[config.mk]
export PLATFORM = ihp-sg13g2
export DESIGN_NAME = multi_mode_counter
export DESIGN_NICKNAME = d
export VERILOG_FILES = /design/src/rtl/multi_mode_counter.sv
export SDC_FILE = /design/constraint.sdc
export NUM_CORES = 1
export LEC_CHECK = 0
export BUFFER_PORTS_ARGS = -buffer_cell sg13g2_buf_2
export CAP_MARGIN = 15
export CORE_MARGIN = 30
export CORE_UTILIZATION = 41
export CTS_BUF_LIST = sg13g2_buf_16
export DETAILED_ROUTE_END_ITERATION = 16
export SLEW_MARGIN = 10
export SYNTH_ARGS = -nofsm -noshare
export SYNTH_HDL_FRONTEND = slang
export SYNTH_SLANG_ARGS = --single-unit
[constraint.sdc]
create_clock -name clk -period 1.9 [get_ports clk]
set_clock_uncertainty 0.2 [all_clocks]
set_input_delay 0 -clock clk [delete_from_list [all_inputs] [get_ports clk]]
set_output_delay 0 -clock clk [all_outputs]
set_load 0.01 [all_outputs]
[src/rtl/multi_mode_counter.sv]
// rtl/multi_mode_counter.sv - multi-channel up/down counter with shared terminal value
// Each channel runs an IDLE/RUN/HOLD FSM; per-edge priority is load > stop > start > count.
module multi_mode_counter #(
  parameter int WIDTH    = 8,
  parameter int CHANNELS = 2,
  parameter bit ONESHOT  = 1'b0
) (
  input  logic                      clk,
  input  logic                      reset,
  input  logic [CHANNELS-1:0]       start,
  input  logic [CHANNELS-1:0]       stop,
  input  logic [CHANNELS-1:0]       dir,
  input  logic [CHANNELS-1:0]       load,
  input  logic [CHANNELS*WIDTH-1:0] load_val,
  input  logic [WIDTH-1:0]          limit,
  output logic [CHANNELS*WIDTH-1:0] count,
  output logic [CHANNELS-1:0]       busy,
  output logic [CHANNELS-1:0]       done
);

  typedef enum logic [1:0] {IDLE, RUN, HOLD} state_t;

  state_t           state   [CHANNELS];
  logic [WIDTH-1:0] cur     [CHANNELS];
  logic [WIDTH-1:0] term    [CHANNELS];
  logic [WIDTH-1:0] rst_val [CHANNELS];

  // Up-counters stop at limit and restart at 0; down-counters mirror that.
  always_comb begin
    for (int i = 0; i < CHANNELS; i++) begin
      cur[i]     = count[i*WIDTH +: WIDTH];
      term[i]    = dir[i] ? '0 : limit;
      rst_val[i] = dir[i] ? limit : '0;
    end
  end

  always_ff @(posedge clk) begin
    if (!reset) begin
      for (int i = 0; i < CHANNELS; i++) state[i] <= IDLE;
      count <= '0;
      busy  <= '0;
      done  <= '0;
    end else begin
      for (int i = 0; i < CHANNELS; i++) begin
        done[i] <= 1'b0;
        if (load[i]) begin
          count[i*WIDTH +: WIDTH] <= load_val[i*WIDTH +: WIDTH];
        end else if (stop[i]) begin
          if (state[i] == RUN) begin
            state[i] <= IDLE;
            busy[i]  <= 1'b0;
          end
        end else if (start[i]) begin
          if (state[i] != RUN) begin
            state[i] <= RUN;
            busy[i]  <= 1'b1;
          end
          if (state[i] == HOLD) count[i*WIDTH +: WIDTH] <= rst_val[i];
        end else if (state[i] == RUN) begin
          if (cur[i] == term[i]) begin
            done[i] <= 1'b1;
            if (ONESHOT) begin
              state[i] <= HOLD;
              busy[i]  <= 1'b0;
            end else begin
              count[i*WIDTH +: WIDTH] <= rst_val[i];
            end
          end else if (dir[i]) begin
            count[i*WIDTH +: WIDTH] <= cur[i] - 1'b1;
          end else begin
            count[i*WIDTH +: WIDTH] <= cur[i] + 1'b1;
          end
        end
      end
    end
  end

endmodule

==> reports/summary.log, run 1 <==
[run_status] outcome finished with violations
[run_status] failing checks negative hold slack
[timing] min setup slack post-route 88.7 ps
[drt] remaining antenna violation count after routing 0
[drt] detailed-route via count 2423
[finish] Final Cell Area 5230 um^2
[worst_setup_path] crit path buf inv count 4
[worst_setup_path] Crit Reg-Reg Startpoint count[11]
[timing] summed negative setup slack over all endpoints 0 ps
[yosys] average footprint of a synthesized cell 13.3 um^2
[worst_hold_path] source of the worst hold timing path limit[0]
[global_routing] GR Overflow Total 0
[global_routing] pin count of the biggest net entering global routing 9
[yosys] mapped cell area 3780 um^2
[floorplanning] area of the core 9030 um^2
[floorplanning] number of tapcells 0
[worst_setup_path] worst setup path startpoint limit[1]
[worst_setup_path] type of origin of the critical path primary input
[timing] Hold Violations, Final 1
[worst_hold_path] count of cells along the worst hold path 4
[timing] final count of pins violating max slew 0
[floorplanning] FP Rows 25
[timing] post-layout min period 1810 ps
[worst_setup_path] start-to-end type of the worst setup path in -> reg
[pwr] maximum resistive drop on vdd 0.00396 V
[worst_setup_path] slowest stage delay, CP 410 ps
[yosys] most frequently used flop master after synthesis sg13g2_dfrbpq_1
[yosys] synthesis warning total 1
[drt] drt initial violations 180
[timing] Setup-failing EPs final 0
[drt] via/cell ratio 5.92
[timing] Slew HR 85.5%
[yosys] Seq cells post-synth 22
[worst_hold_path] worst hold path class in -> reg
[yosys] Post-synth top cells 32 x sg13g2_o21ai_1, 29 x sg13g2_nor2b_1, 23 x sg13g2_a221oi_1
[finish] final standard cell utilization of the core 57.9%
[finish] Ant. Diodes 0
[place] placed inst area 4390 um^2
[floorplanning] effective utilization at floorplan 41.9%
[global_routing] total routing resource utilization after global routing 5.71%
[floorplanning] die outline width 156 um
[worst_setup_path] family of cells with the greatest summed delay on the critical path buffers and inverters
[pwr] power consumption 1.60 mW
[timing] post-route worst hold slack -18.3 ps
[timing] slew at the pin with the worst max-slew slack 363 ps
[drt] average wire per cell in the routed design 25.2 um
[worst_setup_path] CP arrival 1630 ps
[worst_setup_path] data required time at the worst endpoint 1720 ps
[pwr] Leakage Power 269 nW
[place] half-perimeter wire length of the detailed placement result 8.02 mm
[global_routing] initial antenna violation count 0
[timing] unrepaired setup endpoints after global routing false
[timing] achievable clock frequency 0.552 GHz
[place] post-placement setup slack 269 ps
[timing] part of the cycle the worst path needs 95.3%
[finish] signed area change from the synthesized netlist to the final layout 38.2%
[clock_tree] clock tree from TritonCTS done
[clock_tree] clock sink count 22
[drt] Total Routed Length 10.3 mm
[place] RePlAce Congestion 0.489
[yosys] Synth cell types 32
[drt] length of the first detailed-routing pass in iterations 4
[place] number of buffer cells added on primary ports 53
[clock_tree] insertion delay to the later sink of the worst-skew pair 140 ps
[floorplanning] die area 24400 um^2
[worst_setup_path] Max FO, Critical Path 6
[job] number of maximum-capacitance violations 0
[worst_setup_path] Worst Reg-to-Reg Cells 6
[yosys] cell type contributing the most total cell area after synthesis sg13g2_dfrbpq_1
[clock_tree] CTS Buffer Depth 2
[finish] Finished Layout Cells 409
[clock_tree] number of H-tree levels 2
[finish] nets@finish 443
[yosys] sequential share of the synthesized area 28.5%
[yosys] share of the synthesized area in the top cell type 28.5%
[floorplanning] vertical die dimension 156 um
[pwr] power density over the cells 305 nW/um^2
[worst_setup_path] Critical Path Stages 9
[clock_tree] number of buffers inserted during clock tree synthesis 5
[worst_setup_path] cell-by-cell trace of the critical path dlygate4sd3_1, buf_2, buf_1, and2_1, a22oi_1, o21ai_1, and4_2, a221oi_1, dlygate4sd3_1
[worst_setup_path] most used cell along the critical path sg13g2_dlygate4sd3_1
[global_routing] vias in the first global route 2438
[place] post-placement cell count 365
[worst_setup_path] type of element capturing the critical path flop
[timing] number of max-fanout violations in the final report 0
[floorplanning] top-level I/O count 54
[clock_tree] CTS root buffer sg13g2_buf_16
[yosys] Synth area leaders sg13g2_dfrbpq_1 28%, sg13g2_a221oi_1 8.8%, sg13g2_o21ai_1 7.7%
[global_routing] global-route wire length before repair 15.8 mm
[yosys] Gate Count Post-Synth 285
[worst_setup_path] standard cell with the maximum stage delay on the critical path sg13g2_dlygate4sd3_1
[yosys] most frequent cell after synthesis sg13g2_o21ai_1
[drt] Post-route DRC 0
[finish] fraction of final layout cells sized beyond drive strength 1 15.2%
[clock_tree] clk slew on worst S/H paths 20 ps
## sequential cells by signal, indices dropped and copies added, names as in the netlist
| name | count |
|---|---|
| count | 16 |
| busy | 2 |
| state | 2 |
| done | 2 |
## final cells by class
| cell class | count | area (um^2) |
|---|---|---|
| fillers | 523 | 3800 |
| multi-input cells | 228 | 2420 |
| repair buffers | 111 | 1230 |
| flip-flops and latches | 22 | 1080 |
| clock buffers | 5 | 227 |
| tie cells | 22 | 160 |
| inverters | 19 | 103 |
| clock inverters | 2 | 10.9 |
## worst min-delay path, delay by kind of cell
family	cells	cell delay, ps
muxes	1	90
and+or+nand+nor	1	50
AOI/OAI and AO/OA	1	50
buffers and inverters	1	90
## cell usage in the layout (no fill, tap or decap), types with 18 or more instances in the layout
master and count:
sg13g2_xnor2_1 18, sg13g2_buf_2 51, sg13g2_tiehi 22, sg13g2_dlygate4sd3_1 35, sg13g2_dfrbpq_1 22, sg13g2_a221oi_1 23, sg13g2_buf_1 23, sg13g2_o21ai_1 32
sg13g2_inv_1 21, sg13g2_nor2_1 22, sg13g2_nor2b_1 29
## cell families after synthesis
group / after synthesis / share of synthesized area [%]
AND/OR/NAND/NOR: 114 / 26.9
AO/OA/AOI/OAI: 83 / 24.0
buffers and inverters: 34 / 7.38
flip-flops: 22 / 28.5
XOR/XNOR: 19 / 7.29
multiplexers: 12 / 5.75
other: 1 / 0.192
## path summary, 6_finish.rpt
kind / endpoint / slack [ps]
setup / recovery: count[8] / 90
hold / removal: count[0] / -20
setup reg to reg: count[8] / 140
hold reg to reg: busy[1] / 140
## where the power goes
| part | internal [mW] | total, mW | switching, mW |
|---|---|---|---|
| clock network | 0.387 | 0.552 | 0.166 |
| logic | 0.183 | 0.345 | 0.162 |
| registers | 0.666 | 0.698 | 0.0326 |
## repair_timing
| action | 4_1_cts | 5_1_grt |
|---|---|---|
| hold buffers | 36 | 0 |
| setup buffers | 0 | 2 |
| setup endpoints to repair | 0 | 4 |
| endpoints found under the hold margin | 21 | 0 |
| resized for setup | 0 | 3 |
## per-layer routing
layer	global-route usage (%)	wire, um	vias to the layer above
Metal1	-	-	1267
Metal2	14.5	5620	1109
Metal3	8.99	4430	47
Metal4	0	265	0
Metal5	0	0	-
Power figures use the tool's default switching activity.
==> run 2, diff against run 1 <==
- PLACE_DENSITY: not set -> 0.66
==> run 2 against run 1 <==
Global-route usage is essentially flat. Critical path depth is the same. Power is essentially flat. Critical path type unchanged. Hold slack lost 3.1 ps. Sequential power is essentially flat. Combinational power grew 2%. Via count grew 1.5%. Sequential cell count is the same. The flow still finishes with violations (negative hold slack). Clock-buffer cell count is the same.
==> reports/summary.log, run 2 (same netlist as run 1, synthesis figures left out) <==
[worst_setup_path] family of cells with the greatest summed delay on the critical path buffers and inverters
[place] post-placement cell count 363
[timing] Slew HR 85.7%
[finish] commonest cells after routing, fill and taps aside 54 x sg13g2_buf_2, 38 x sg13g2_dlygate4sd3_1, 32 x sg13g2_o21ai_1
[timing] slew at the pin with the worst max-slew slack 358 ps
[drt] detailed-route via count 2460
[clock_tree] insertion delay to the later sink of the worst-skew pair 130 ps
[timing] achievable clock frequency 0.532 GHz
[drt] drt initial violations 176
[worst_hold_path] worst hold path class in -> reg
[drt] Total Routed Length 10.5 mm
[global_routing] total routing resource utilization after global routing 5.74%
[timing] post-layout min period 1880 ps
[worst_setup_path] slowest stage delay, CP 390 ps
[clock_tree] number of buffers inserted during clock tree synthesis 5
[worst_setup_path] cell-by-cell trace of the critical path dlygate4sd3_1, buf_2, nor2b_1, nor4_1, a22oi_1, o21ai_1, mux2_1, o21ai_1, dlygate4sd3_1
[floorplanning] vertical die dimension 156 um
[worst_setup_path] Max FO, Critical Path 7
[worst_hold_path] count of cells along the worst hold path 4
[worst_setup_path] crit path buf inv count 3
[clock_tree] number of H-tree levels 2
[pwr] P_int 1.24 mW
[clock_tree] clock tree from TritonCTS done
[drt] via/cell ratio 5.94
[drt] length of the first detailed-routing pass in iterations 4
[timing] post-route worst hold slack -21.4 ps
[worst_setup_path] type of element capturing the critical path flop
[global_routing] initial antenna violation count 0
[finish] Ant. Diodes 0
[finish] nets@finish 448
[global_routing] pin count of the biggest net entering global routing 9
[worst_setup_path] Worst Reg-to-Reg Cells 7
[worst_setup_path] start-to-end type of the worst setup path in -> reg
[floorplanning] number of tapcells 0
[floorplanning] area of the core 9030 um^2
[drt] average wire per cell in the routed design 25.4 um
[run_status] outcome finished with violations
[finish] signed area change from the synthesized netlist to the final layout 39.9%
[clock_tree] CTS Buffer Depth 2
[worst_setup_path] data required time at the worst endpoint 1720 ps
[floorplanning] effective utilization at floorplan 41.9%
[finish] Finished Layout Cells 414
[finish] fraction of final layout cells sized beyond drive strength 1 15.7%
[worst_hold_path] Worst Hold End done[1]
[pwr] switching power of the nets 0.357 mW
[drt] Post-route DRC 0
[drt] top layer reached by signal wires Metal4
[pwr] maximum resistive drop on vdd 0.00205 V
[pwr] Leakage Power 270 nW
[place] number of buffer cells added on primary ports 53
[worst_setup_path] Crit Reg-Reg Startpoint count[5]
[worst_setup_path] endpoint of the lowest-slack register-to-register path count[0]
[worst_setup_path] type of origin of the critical path primary input
[worst_hold_path] source of the worst hold timing path start[1]
[finish] commonest non-fill, non-tap cell in the layout sg13g2_buf_2
[pwr] Comb pwr share 22.1%
[timing] min setup slack post-route 19.4 ps
[clock_tree] clock sink count 22
[run_status] failing checks negative hold slack
[finish] Largest register FFs 16
[global_routing] vias in the first global route 2388
[clock_tree] CTS root buffer sg13g2_buf_16
[pwr] relative contribution of the clock network to total power 34.2%
[pwr] sequential cell fraction of total power 43.7%
[floorplanning] FP Rows 25
[place] half-perimeter wire length of the detailed placement result 7.94 mm
[finish] register name with the most flops count
[pwr] switching share of power 22.4%
[worst_setup_path] internal reg-to-reg setup slack 80 ps
[timing] Hold Violations, Final 1
[worst_setup_path] standard cell with the maximum stage delay on the critical path sg13g2_dlygate4sd3_1
[place] RePlAce Congestion 0.489
[drt] wire length on Metal2 5.44 mm
[timing] number of max-fanout violations in the final report 0
[floorplanning] top-level I/O count 54
[place] post-placement setup slack 256 ps
[timing] final count of pins violating max slew 0
[floorplanning] die area 24400 um^2
[floorplanning] die outline width 156 um
[pwr] power density over the cells 301 nW/um^2
[job] number of maximum-capacitance violations 0
[clock_tree] clk slew on worst S/H paths 20 ps
[drt] Detail Route Metal3 WL 4.59 mm
[drt] remaining antenna violation count after routing 0
[timing] part of the cycle the worst path needs 99.0%
[timing] Setup-failing EPs final 0
[worst_setup_path] CP arrival 1700 ps
[global_routing] GR Overflow Total 0
[drt] total length of routed Metal4 wires 461 um
[global_routing] global-route wire length before repair 15.7 mm
[run 2: cell types whose count changed in the layout (fill, tap and decap cells not counted), sizes merged]
cell and change:
dlygate4sd3 +3, buf +2
[run 2: worst max path at each step]
stage,from,endpoint,cells past startpoint
2_1_floorplan,count[5],count[5],6
3_3_place_gp,count[5],count[7],6
3_5_place_dp,count[5],count[3],6
4_1_cts,count[11],count[13],8
5_1_grt,count[12],count[13],8
6_report,limit[0],count[0],9
[run 2: what timing repair did]
| item | CTS | global route |
|---|---|---|
| endpoints found under the hold margin | 22 | 0 |
| setup endpoints to repair | 0 | 4 |
| hold buffers | 38 | 0 |
| setup buffers | 0 | 6 |
| resized for setup | 0 | 3 |
[run 2: layout make-up]
cell class              instances  area [um^2]
fillers                       502         3730
tie cells                      22          160
clock inverters                 2         10.9
inverters                      19          103
repair buffers                116         1280
clock buffers                   5          227
flip-flops and latches         22         1080
multi-input cells             228         2430
[run 2: worst min-delay path, cell delays in order]
cell,delay [ps]
sg13g2_buf_2,90
sg13g2_nor3_2,80
sg13g2_nand3_1,70
sg13g2_nor2_1,40
[run 2: metrics by stage]
stage / setup TNS [ps] / utilization [%] / hold slack [ps] / power, mW / cell area [um^2]
2_1_floorplan: 0 / - / -116 / 0.894 / 3940
3_3_place_gp: 0 / 48.5 / -23.2 / 0.990 / 4380
3_5_place_dp: 0 / 48.5 / -21.1 / 0.993 / 4380
4_1_cts: 0 / 58.0 / 7.21 / 1.59 / 5240
5_1_grt: -51.1 / 58.7 / 7.17 / 1.65 / 5300
6_report: 0 / 58.7 / -21.4 / 1.60 / 5300
[run 2: power by group through the flow]
stage,clock [mW],combinational (mW),sequential [mW]
floorplan,0,0.196,0.698
global placement,0,0.289,0.701
detailed placement,0,0.292,0.702
CTS,0.552,0.344,0.698
global route,0.569,0.384,0.702
finish,0.546,0.353,0.698
[run 2: routing by layer]
metal / up-vias / track usage, %
Metal2: 1106 / 14.4
Metal4: 0 / 0
Metal5: - / 0
Metal3: 80 / 9.13
Metal1: 1274 / -
